$ cat src/rtl/mem_arbiter.sv
// Two-master SDRAM arbiter: video (master 0) has fixed priority, the CPU (master 1) is
// protected from starvation by a saturating wait counter. Grants are released via DRAIN.
module mem_arbiter #(
  parameter int unsigned ADDR_W       = 22,
  parameter int unsigned DATA_W       = 16,
  parameter int unsigned DRAIN_CYCLES = 4,
  parameter int unsigned CPU_MAX_WAIT = 256
) (
  input  logic              clock,
  input  logic              reset,
  input  logic              vga_request,
  input  logic [ADDR_W-1:0] vga_address,
  input  logic              vga_last4,
  output logic              vga_ready,
  output logic [DATA_W-1:0] vga_data_read,
  input  logic              cpu_request,
  input  logic [ADDR_W-1:0] cpu_address,
  input  logic              cpu_write_enable,
  input  logic [DATA_W-1:0] cpu_data_write,
  input  logic              cpu_last4,
  output logic              cpu_ready,
  output logic [DATA_W-1:0] cpu_data_read,
  output logic              sd_request,
  output logic [ADDR_W-1:0] sd_address,
  output logic              sd_write_enable,
  output logic [DATA_W-1:0] sd_data_write,
  output logic              sd_last4,
  input  logic              sd_ready,
  input  logic [DATA_W-1:0] sd_data_read
);

  localparam int unsigned DrainW = $clog2(DRAIN_CYCLES + 1);
  localparam int unsigned WaitW  = $clog2(CPU_MAX_WAIT + 1);
  localparam logic [DrainW-1:0] DrainLast = DrainW'(DRAIN_CYCLES - 1);
  localparam logic [WaitW-1:0]  WaitMax   = WaitW'(CPU_MAX_WAIT);

  typedef enum logic [1:0] {StIdle, StVideo, StCpu, StDrain} state_e;

  state_e              r_state;
  logic                r_owner;     // 0: video, 1: CPU
  logic [DrainW-1:0]   r_drain_cnt;
  logic [WaitW-1:0]    r_wait_cnt;

  logic w_starve;
  logic w_granted;
  logic w_owner_req;

  assign w_starve    = (r_wait_cnt == WaitMax);
  assign w_granted   = (r_state == StVideo) || (r_state == StCpu);
  assign w_owner_req = r_owner ? cpu_request : vga_request;

  always_ff @(posedge clock or posedge reset) begin
    if (reset) begin
      r_state     <= StIdle;
      r_owner     <= 1'b0;
      r_drain_cnt <= '0;
      r_wait_cnt  <= '0;
    end else begin
      if (cpu_request && (r_state != StCpu) && (r_wait_cnt != WaitMax)) begin
        r_wait_cnt <= r_wait_cnt + 1'b1;
      end
      case (r_state)
        StIdle: begin
          if (w_starve && cpu_request) begin
            r_state    <= StCpu;
            r_owner    <= 1'b1;
            r_wait_cnt <= '0;
          end else if (vga_request) begin
            r_state <= StVideo;
            r_owner <= 1'b0;
          end else if (cpu_request) begin
            r_state    <= StCpu;
            r_owner    <= 1'b1;
            r_wait_cnt <= '0;
          end
        end
        StVideo, StCpu: begin
          if (!w_owner_req) begin
            r_state     <= StDrain;
            r_drain_cnt <= '0;
          end
        end
        StDrain: begin
          // A late word restarts the quiet window so no in-flight data is misrouted.
          if (sd_ready) begin
            r_drain_cnt <= '0;
          end else if (r_drain_cnt == DrainLast) begin
            r_state <= StIdle;
          end else begin
            r_drain_cnt <= r_drain_cnt + 1'b1;
          end
        end
        default: r_state <= StIdle;
      endcase
    end
  end

  // Zero-latency pass-through of the owning master while granted.
  always_comb begin
    sd_request      = 1'b0;
    sd_address      = '0;
    sd_write_enable = 1'b0;
    sd_data_write   = '0;
    sd_last4        = 1'b0;
    if (w_granted) begin
      if (r_owner) begin
        sd_request      = cpu_request;
        sd_address      = cpu_address;
        sd_write_enable = cpu_write_enable;
        sd_data_write   = cpu_data_write;
        sd_last4        = cpu_last4;
      end else begin
        sd_request = vga_request;
        sd_address = vga_address;
        sd_last4   = vga_last4;
      end
    end
  end

  assign vga_ready     = sd_ready && !r_owner && (r_state != StIdle);
  assign cpu_ready     = sd_ready && r_owner && (r_state != StIdle);
  assign vga_data_read = sd_data_read;
  assign cpu_data_read = sd_data_read;

endmodule
$ cat config.mk
export PLATFORM = asap7
export DESIGN_NAME = mem_arbiter
export DESIGN_NICKNAME = d
export VERILOG_FILES = /design/src/rtl/mem_arbiter.sv
export SDC_FILE = /design/constraint.sdc
export NUM_CORES = 1
export LEC_CHECK = 0
export BUFFER_PORTS_ARGS = -buffer_cell BUFx2_ASAP7_75t_R
export CAP_MARGIN = 20
export CORE_AREA = 2 2 11.2 9.2
export CORNER = BC
export CTS_CLUSTER_DIAMETER = 8
export DETAILED_ROUTE_END_ITERATION = 8
export DIE_AREA = 0 0 13.2 11.2
export GPL_TIMING_DRIVEN = 0
export PLACE_DENSITY_LB_ADDON = 0.1
export SYNTH_ARGS = -nofsm -noshare
export SYNTH_HDL_FRONTEND = slang
export SYNTH_SLANG_ARGS = --single-unit
export TNS_END_PERCENT = 10
$ cat constraint.sdc
# times in ps, capacitances in fF
create_clock -name clock -period 239 [get_ports clock]
set_clock_uncertainty 10 [all_clocks]
set_input_delay 23.9 -clock clock [delete_from_list [all_inputs] [get_ports clock]]
set_output_delay 23.9 -clock clock [all_outputs]
set_load 2 [all_outputs]
==> metrics.txt, run 1 <==
outcome finished clean; initial core utilization 40.6%; WS Path Type flop to output port; Syn Area/Cell between 0.1 and 0.15 um2; first-pass GRT wire length 1.31 mm; Setup Slack @ Placement 40.2 ps; fin nets 485; via-per-instance ratio 5.85; footprint of the multi-input gates around 16 um2; Worst Tran Pin Value 93.6 ps; hold_buf cts 0; Fmax 4330 MHz; Final Wtd Congestion 0.573; Clk Tree Root Cell BUFx2; Worst-path clk slew 20 ps; Period minus WS final 231 ps; # port buffers 142; post-synthesis sequential area ratio a little over a fifth; Diodes inserted 0; final worst setup slack 7.87 ps; largest net degree at the start of global routing 16; TritonCTS buffer count 3; CTS tree built; proportion of layout cells with a drive suffix above 1 66.5%; drc violations 0; Yosys warnings 1; Core Rows 26; TritonCTS Sinks 15; total track usage between 6 and 7%; fillers approximately 410; Clock Path Buffers 2; Clk Latency, worst-skew pair 32 ps; routed vias 2646; period utilisation layout just under 100%; Post-Synthesis Cells 239; Max Slew Vio Count 0; HP Class input pin to async pin; max-cap viol count 0; Peak VDD IR 0.00782 V; Slew headroom 70.7%; die area 148 um2; Max H-tree Level 1; 1st-iter DRT viols 45; #FFs+latches synth 15; drt wl/cell 1.96 um; R2R cell count 5; Arr. time, crit path 197 ps; Critical Path Fanout Max 10; Core ar. around 64 um2; antenna-violating nets left 0; register area 5.69 um2; final wirelength 884 um; Worst EP required 205 ps; Die Ht 11.2 um; synthesized area 26.0 um2; post-layout util roughly three fifths; Worst Setup End Kind output port; # IOs 159; grt total ovfl 0; vias in the first global route 2400; Setup violations, final 0; PwrDens between 30000 and 40000 mW/mm2; DR pass1 iterations 2; Layout area overhead 49.6%; Startpoint Class flop; Final Hold Viols 0; post-DP HPWL just under 800 um; Leak 0.0230 uW; DIE WIDTH around 13 um; post-synthesis cell type count 30
-- cells in the final DEF, fill, tap and decap left out, types with 2 or more instances in the layout --
cell           n
TIEHIx1       15
AO31x2         4
OA31x2         2
NOR2x1         6
BUFx3          7
DFFASRHQNx1   15
XNOR2x2        2
OR3x1          7
INVx1         15
OR4x1          5
OR5x1          2
AO21x1        26
OR2x2          2
OA211x2        5
OA21x2         2
AND2x2        49
BUFx2        186
BUFx6f         2
OAI21x1        5
AND3x1        28
NAND2x1        5
-- worst paths after layout --
| path | startpoint | endpoint | slack (ps) |
|---|---|---|---|
| min in group clock | vga_request | r_wait_cnt[0] | 15 |
| max in group asynchronous | reset | r_wait_cnt[0] | 202 |
| worst max-delay path | r_state[0] | sd_data_write[10] | 8 |
| worst min register to register | r_drain_cnt[2] | r_drain_cnt[2] | 27 |
| worst max register to register | r_state[0] | r_drain_cnt[1] | 48 |
| worst min-delay path | reset | r_drain_cnt[0] | 0.4 |
-- Yosys cell counts --
cell type	number	area (um2)
OR3x1	7	0.612
NOR3x1	1	0.160
AOI22x1	1	0.146
AO32x1	1	0.117
AO211x2	1	0.233
OA31x2	2	0.437
AND2x2	49	4.29
OR2x2	2	0.175
OA21x2	2	0.204
AO22x1	1	0.131
BUFx2	43	3.13
NAND2x1	5	0.437
BUFx6f	2	0.292
NAND2x2	1	0.146
NOR2x1	6	0.525
DFFASRHQNx1	15	5.69
OR4x1	5	0.510
AO31x2	4	0.933
OA211x2	5	0.583
OR5x1	2	0.233
OAI21x1	5	0.583
AND3x1	28	2.45
AOI21x1	1	0.117
XNOR2x2	2	0.321
OA22x2	1	0.146
BUFx3	3	0.262
TIEHIx1	1	0.0437
INVx1	16	0.700
XOR2x2	1	0.160
AO21x1	26	2.27
-- power by group --
group / internal (uW) / total (uW) / switching [uW]
clock: 22.3 / 52.6 / 30.3
sequential: 127 / 160 / 32.8
combinational: 519 / 999 / 481
-- kinds of logic (layout without fill, tap and decap cells) --
group / count (synthesis) / in the layout / share of synthesized area [%]
flip-flops: 15 / 15 / 21.8
AO/OA/AOI/OAI: 50 / 50 / 22.7
XOR/XNOR: 3 / 3 / 1.85
AND/OR/NAND/NOR: 106 / 106 / 36.6
other: 1 / 15 / 0.168
buffers and inverters: 64 / 211 / 16.9
-- layout make-up --
cell class / count / area share, %
multi-input cells: 159 / 40.9
repair buffers: 143 / 26.8
flip-flops and latches: 15 / 14.6
plain buffers: 48 / 9.58
well taps: 52 / 3.89
inverters: 16 / 1.83
tie cells: 15 / 1.68
clock buffers: 4 / 0.749
-- critical path: stages, from the launching register on --
cell         delay, ps
DFFASRHQNx1         47
BUFx3               25
XOR2x2              33
BUFx2               24
AND3x1              20
BUFx2               16
-- timing repair --
item | CTS | global route
setup endpoints to repair | 0 | 22
resized for setup | 0 | 4
setup buffers | 0 | 1
-- per-layer routing --
layer	track usage (%)	routed length, um	vias up
M1	-	-	1077
M2	14.0	322	1262
M3	9.97	285	229
M4	5.95	158	78
M5	4.56	118	0
M6	0	0	0
M7	0	0	-
-- stage by stage --
stage               std cells  instance area [um2]  power (uW)  setup TNS, ps  hold WS (ps)
floorplan                 253                 26.7         908              0          19.4
global placement          447                 38.5        1150              0          26.6
detailed placement        447                 38.5        1160              0          27.4
CTS                       451                 38.8        1210              0         0.513
global route              452                 39.0        1270          -2.27         0.938
finish                    452                 39.0        1210              0         0.365
-- state kept, by name, summed over array words and instances (netlist names) --
signal       cells
r_state          2
r_owner          1
r_drain_cnt      3
r_wait_cnt       9
(Power assumes the default switching activity.)
==> run 2, diff against run 1 <==
--- a/config.mk
+++ b/config.mk
@@ -9,3 +9,3 @@
 export CAP_MARGIN = 20
-export CORE_AREA = 2 2 11.2 9.2
+export CORE_AREA = 2 2 7.7 13.5
 export CORNER = BC
@@ -13,3 +13,3 @@
 export DETAILED_ROUTE_END_ITERATION = 8
-export DIE_AREA = 0 0 13.2 11.2
+export DIE_AREA = 0 0 9.7 15.5
 export GPL_TIMING_DRIVEN = 0
==> constraint.sdc (replaced) <==
# times in ps, capacitances in fF
create_clock -name clock -period 230 [get_ports clock]
set_clock_uncertainty 10 [all_clocks]
set_input_delay 0 -clock clock [delete_from_list [all_inputs] [get_ports clock]]
set_output_delay 0 -clock clock [all_outputs]
set_load 2 [all_outputs]
==> run 2 against run 1 <==
  * Combinational power rose by 4%
  * Sequential power rose by 5%
  * Total power grew 5.2%
  * Largest power group unchanged
==> metrics.txt, run 2 (synthesized netlist as in run 1, its figures left out) <==
outcome finished clean (unchanged); Clk Tree Root Cell BUFx4 (was BUFx2); PwrDens 31300 mW/mm2 (was 31100 mW/mm2); grt total ovfl 0 (unchanged); M4 Wirelength 131 um (was 158 um); largest net degree at the start of global routing 16 (unchanged); # IOs 159 (unchanged); Core Rows 42 (was 26); post-layout util 63.9% (was 60.8%); Slew headroom 84.3% (was 70.7%); # port buffers 142 (unchanged); Reg with most FFs r_wait_cnt (unchanged); final wirelength 935 um (was 884 um); Finished Cell Area 40.7 um2 (was 39.0 um2); antenna-violating nets left 0 (unchanged); HP Class input pin to flop (was input pin to async pin); Critical Path Fanout Max 10 (unchanged); Crit path top cell by count BUFx2 (unchanged); drt wl/cell 1.89 um (was 1.96 um); R2R cell count 6 (was 5); Period minus WS final between 200 and 250 ps; Arr. time, crit path 208 ps (was 197 ps); Peak VDD IR 0.0167 V (was 0.00782 V); Hold Path Depth 5; wl on M2 275 um (was 322 um); proportion of layout cells with a drive suffix above 1 67.2% (was 66.5%); initial core utilization 40.9% (was 40.6%); DR pass1 iterations 3 (was 2); Worst Tran Pin Value 50.2 ps (was 93.6 ps); Final Wtd Congestion 0.541 (was 0.573); top flop regs r_wait_cnt x9, r_drain_cnt x3, r_state x2 (unchanged); Sum Neg Setup Slack 0 ps (unchanged); CP max-delay cell DFFASRHQNx1 (unchanged); Max H-tree Level 1 (unchanged); final hold slack 3.19 ps (was 0.365 ps); TritonCTS buffer count 3 (unchanged); PostCTS Resize Cnt 0 (unchanged); routed vias 2755 (was 2646); TritonCTS Sinks 15 (unchanged); fin nets 496 (was 485); Clock Path Buffers 2 (unchanged); via-per-instance ratio 5.57 (was 5.85); CP max stage delay 47 ps (about the same); Startpoint Class flop (unchanged); Core ar. 63.7 um2 (was 64.1 um2); Setup violations, final 0 (unchanged); critical path cell sequence BUFx2 -> INVx1 -> BUFx2 -> AO21x1 -> AND2x2 -> BUFx2 (was BUFx3 -> XOR2x2 -> BUFx2 -> AND3x1 -> BUFx2); 1st-iter DRT viols 64 (was 45); drc violations 0 (unchanged); Diodes inserted 0 (unchanged); number of flip-flops in the largest register 9 (unchanged); first-pass GRT wire length 1.44 mm (was 1.31 mm); Fmax around 4600 MHz; WS Path Type flop to output port (unchanged); max-cap viol count 0 (unchanged); CTS tree built (unchanged); Worst-path clk slew 13 ps (was 20 ps); vias in the first global route 2722 (was 2400); Clk Latency, worst-skew pair 37 ps (was 32 ps); Leak 0.0235 uW (was 0.0230 uW); RSZ-0062 raised after global routing no; Die Ht 15.5 um (was 11.2 um); total track usage 7.23% (was 6.87%); Layout area overhead 56.3% (was 49.6%); Max Slew Vio Count 0 (unchanged); post-DP HPWL 831 um (was 788 um); period utilisation layout 94.9%; DIE WIDTH 9.70 um (was 13.2 um); Worst EP required 220 ps (was 205 ps); most frequent cells in the layout 198 x BUFx2, 49 x AND2x2, 28 x AND3x1 (was 186 x BUFx2, 49 x AND2x2, 28 x AND3x1); M3 WL 401 um (was 285 um); Post-DP Area 39.5 um2 (was 38.5 um2); Final Hold Viols 0 (unchanged); die area 150 um2 (was 148 um2); Pwr Total 1280 uW (was 1210 uW); Worst Setup End Kind output port (unchanged); most common cell after layout, fill and taps aside BUFx2 (unchanged)
run 2: cell count changes in the layout (fill, tap and decap cells not counted), sizes merged:
cell,previous run,this run
BUF,195,206
run 2: metrics by stage:
step / setup slack [ps] / instances
final: 11.8 / 495
after CTS: 11.6 / 495
after floorplan: 51.2 / 253
after global placement: 44.1 / 479
after detailed placement: 43.4 / 479
after global routing: 1.45 / 495
run 2: repair_timing:
item	4_1_cts	5_1_grt
endpoints found under the hold margin	22	0
setup buffers	0	0
hold buffers	12	0
run 2: layer usage:
metal  track usage [%]  part of all wire (%)
M7                   0                     0
M6                   0                     0
M5                4.94                    14
M4                4.78                    14
M3                13.6                    43
M2                12.3                    29
run 2: path summary, 6_finish.rpt:
check	slack [ps]	endpoint	from
min in group asynchronous	11	r_drain_cnt[0]	reset
worst max-delay path	12	sd_address[8]	r_owner
worst min-delay path	3	r_state[1]	vga_request
max in group asynchronous	187	r_wait_cnt[2]	reset
worst max register to register	41	r_wait_cnt[1]	r_state[0]
worst min register to register	28	r_drain_cnt[2]	r_drain_cnt[2]
run 2: final cells by class:
cell class	instances	area, um2
fillers	371	23.0
flip-flops and latches	15	5.69
tie cells	15	0.656
repair buffers	154	11.2
well taps	84	2.45
multi-input cells	159	15.9
plain buffers	48	3.69
inverters	16	0.700
clock buffers	4	0.379
run 2: power breakdown:
group | leakage (uW) | switching, uW | internal (uW)
Combinational | 0.0216 | 502 | 538
Sequential | 0.00165 | 35.2 | 133
Clock | 0.000272 | 30.7 | 36.8
run 2: worst max-delay path, delay by kind of cell (launching register included):
family,cells,cell delay (ps)
buffers and inverters,4,88
and+or+nand+nor,1,14
AOI/OAI and AO/OA,1,20
DFF,1,47
==> run 3, diff against run 2 <==
Settings changed: CORE_AREA 2 2 7.7 13.5 to 2 2 9.4 16.8, DIE_AREA 0 0 9.7 15.5 to 0 0 11.4 18.8.
==> run 3 against run 2 <==
  * First-iteration DRC count shrank 73%
  * Register-to-register slack got worse by 4 ps
  * Core utilization fell by 25 points
  * Critical endpoint is now sd_address[17]
  * Largest power group unchanged
==> metrics.txt, run 3 (synthesized netlist as in run 1, its figures left out) <==
fillers 622 (was 371); # IOs 159 (unchanged); Final Hold Viols 0 (unchanged); Slew headroom 84.9% (was 84.3%); M4 Wirelength 109 um (was 131 um); total track usage 5.44% (was 7.23%); number of flip-flops in the largest register 9 (unchanged); Core Rows 54 (was 42); antenna-violating nets left 0 (unchanged); post-DP HPWL 881 um (was 831 um); 1st-iter DRT viols 17 (was 64); Clk Tree Root Cell BUFx4 (unchanged); Layout area overhead 59.6% (was 56.3%); largest net degree at the start of global routing 13 (was 16); Fmax 4550 MHz (was 4580 MHz); HP Class input pin to async pin (was input pin to flop); drt wl/cell 1.92 um (was 1.89 um); Worst Setup End Kind output port (unchanged); Diodes inserted 0 (unchanged); Period minus WS final 220 ps (was 218 ps); Worst Tran Pin Value 48.3 ps (was 50.2 ps); initial core utilization 24.3% (was 40.9%); PwrDens 31400 mW/mm2 (was 31300 mW/mm2); Peak VDD IR 0.00459 V (was 0.0167 V); Max H-tree Level 1 (unchanged); CP max stage delay 47 ps (about the same); Setup violations, final 0 (unchanged); critical path cell sequence BUFx2 -> INVx1 -> BUFx2 -> AO21x1 -> AND2x2 -> BUFx2 (unchanged); CTS tree built (unchanged); WS Path Type flop to output port (unchanged); wl on M2 369 um (was 275 um); Pint 732 uW (was 707 uW); Final Wtd Congestion 0.538 (was 0.541); Clock Path Buffers 2 (unchanged); Combinational Power Share 79.9% (was 81.5%); grt total ovfl 0 (unchanged); post-CTS setup buffer count 0 (unchanged); final wirelength 999 um (was 935 um); Leak 0.0237 uW (was 0.0235 uW); Reg with most FFs r_wait_cnt (unchanged); Max Slew Vio Count 0 (unchanged); Worst EP required 220 ps (about the same); Flop pwr share 12.8% (was 13.2%); non-filler cells, final 519 (was 495); Die Ht 18.8 um (was 15.5 um); M3 WL 427 um (was 401 um); via-per-instance ratio 5.13 (was 5.57); TritonCTS Sinks 15 (unchanged); max-cap viol count 0 (unchanged); Crit path top cell by count BUFx2 (unchanged); CP max-delay cell DFFASRHQNx1 (unchanged); Clk pwr share 7.3% (was 5.3%); top flop regs r_wait_cnt x9, r_drain_cnt x3, r_state x2 (unchanged); routed vias 2664 (was 2755); RSZ-0062 raised after global routing yes (was no); dpl cells 503 (was 479); DR pass1 iterations 2 (was 3); most frequent cells in the layout 197 x BUFx2, 49 x AND2x2, 28 x AND3x1 (was 198 x BUFx2, 49 x AND2x2, 28 x AND3x1); crit path buf inv count 4 (unchanged); TritonCTS buffer count 3 (unchanged); final hold slack 2.09 ps (was 3.19 ps); Sw Ratio 44.0% (was 44.5%); Critical Path Fanout Max 10 (unchanged); Crit path max-delay family buffers and inverters (unchanged); fin nets 496 (unchanged); # port buffers 142 (unchanged); Arr. time, crit path 210 ps (was 208 ps); Core ar. 107 um2 (was 63.7 um2); DIE WIDTH 11.4 um (was 9.70 um); Worst-path clk slew 15 ps (was 13 ps); Clk Latency, worst-skew pair 38 ps (was 37 ps); die area 214 um2 (was 150 um2); PostCTS Resize Cnt 0 (unchanged); outcome finished clean (unchanged); first-pass GRT wire length 1.49 mm (was 1.44 mm); Psw 575 uW (was 568 uW); drc violations 0 (unchanged); period utilisation layout 95.5% (was 94.9%); Startpoint Class flop (unchanged); vias in the first global route 2523 (was 2722); proportion of layout cells with a drive suffix above 1 67.2% (unchanged); most common cell after layout, fill and taps aside BUFx2 (unchanged); r2r setup slk 37 ps (was 41 ps)
==> run 3: layout make-up <==
cell class | count | area [um2] | area share [%]
multi-input cells | 159 | 15.9 | 38.3
repair buffers | 154 | 11.2 | 27.0
flip-flops and latches | 15 | 5.69 | 13.7
plain buffers | 48 | 3.69 | 8.87
well taps | 108 | 3.15 | 7.58
inverters | 16 | 0.700 | 1.68
tie cells | 15 | 0.656 | 1.58
clock buffers | 4 | 0.539 | 1.30
==> run 3: metrics by stage <==
step                      power, uW  instance area (um2)  setup TNS, ps  util (%)  setup slack (ps)
final                          1310                 41.6              0      38.8              10.3
after floorplan                 943                 26.7              0         -              51.2
after detailed placement       1220                 40.2              0      37.5              40.5
after CTS                      1330                 41.6              0      38.8              7.58
after global placement         1220                 40.2              0      37.5              40.1
after global routing           1370                 41.6          -1.27      38.8            -0.451
==> run 3: final timing paths <==
check,startpoint,end,cells after the start
max,r_owner,sd_address[17],6
min,reset,r_wait_cnt[6],6
max reg2reg,r_wait_cnt[2],r_state[1],6
min reg2reg,r_drain_cnt[2],r_drain_cnt[2],1
max in group asynchronous,reset,r_state[0],7
min in group clock,cpu_request,r_wait_cnt[0],5
==> run 3: power by group through the flow <==
stage | clock [uW] | sequential [uW] | combinational, uW
2_1_floorplan | 0 | 166 | 777
3_5_place_dp | 0 | 170 | 1050
3_3_place_gp | 0 | 170 | 1050
5_1_grt | 101 | 170 | 1100
6_report | 95.6 | 168 | 1040
4_1_cts | 97.2 | 168 | 1060
==> run 3: worst register-to-register path: stages, from the launching register on <==
cell	delay [ps]
DFFASRHQNx1	60
NAND2x2	9
OR5x1	40
OA21x2	21
BUFx6f	16
AOI22x1	11
BUFx2	14
==> run 3: what timing repair did <==
item | CTS | global route
setup endpoints to repair | 0 | 5
hold buffers | 12 | 0
endpoints found under the hold margin | 22 | 0
==> run 3: per-layer routing <==
metal	vias to the layer above	GRT usage [%]	share of wire, %
M1	1099	-	-
M2	1308	10.8	37
M3	186	10.5	43
M5	0	2.63	9.2
M7	-	0	0
M6	0	0	0
M4	71	2.73	11
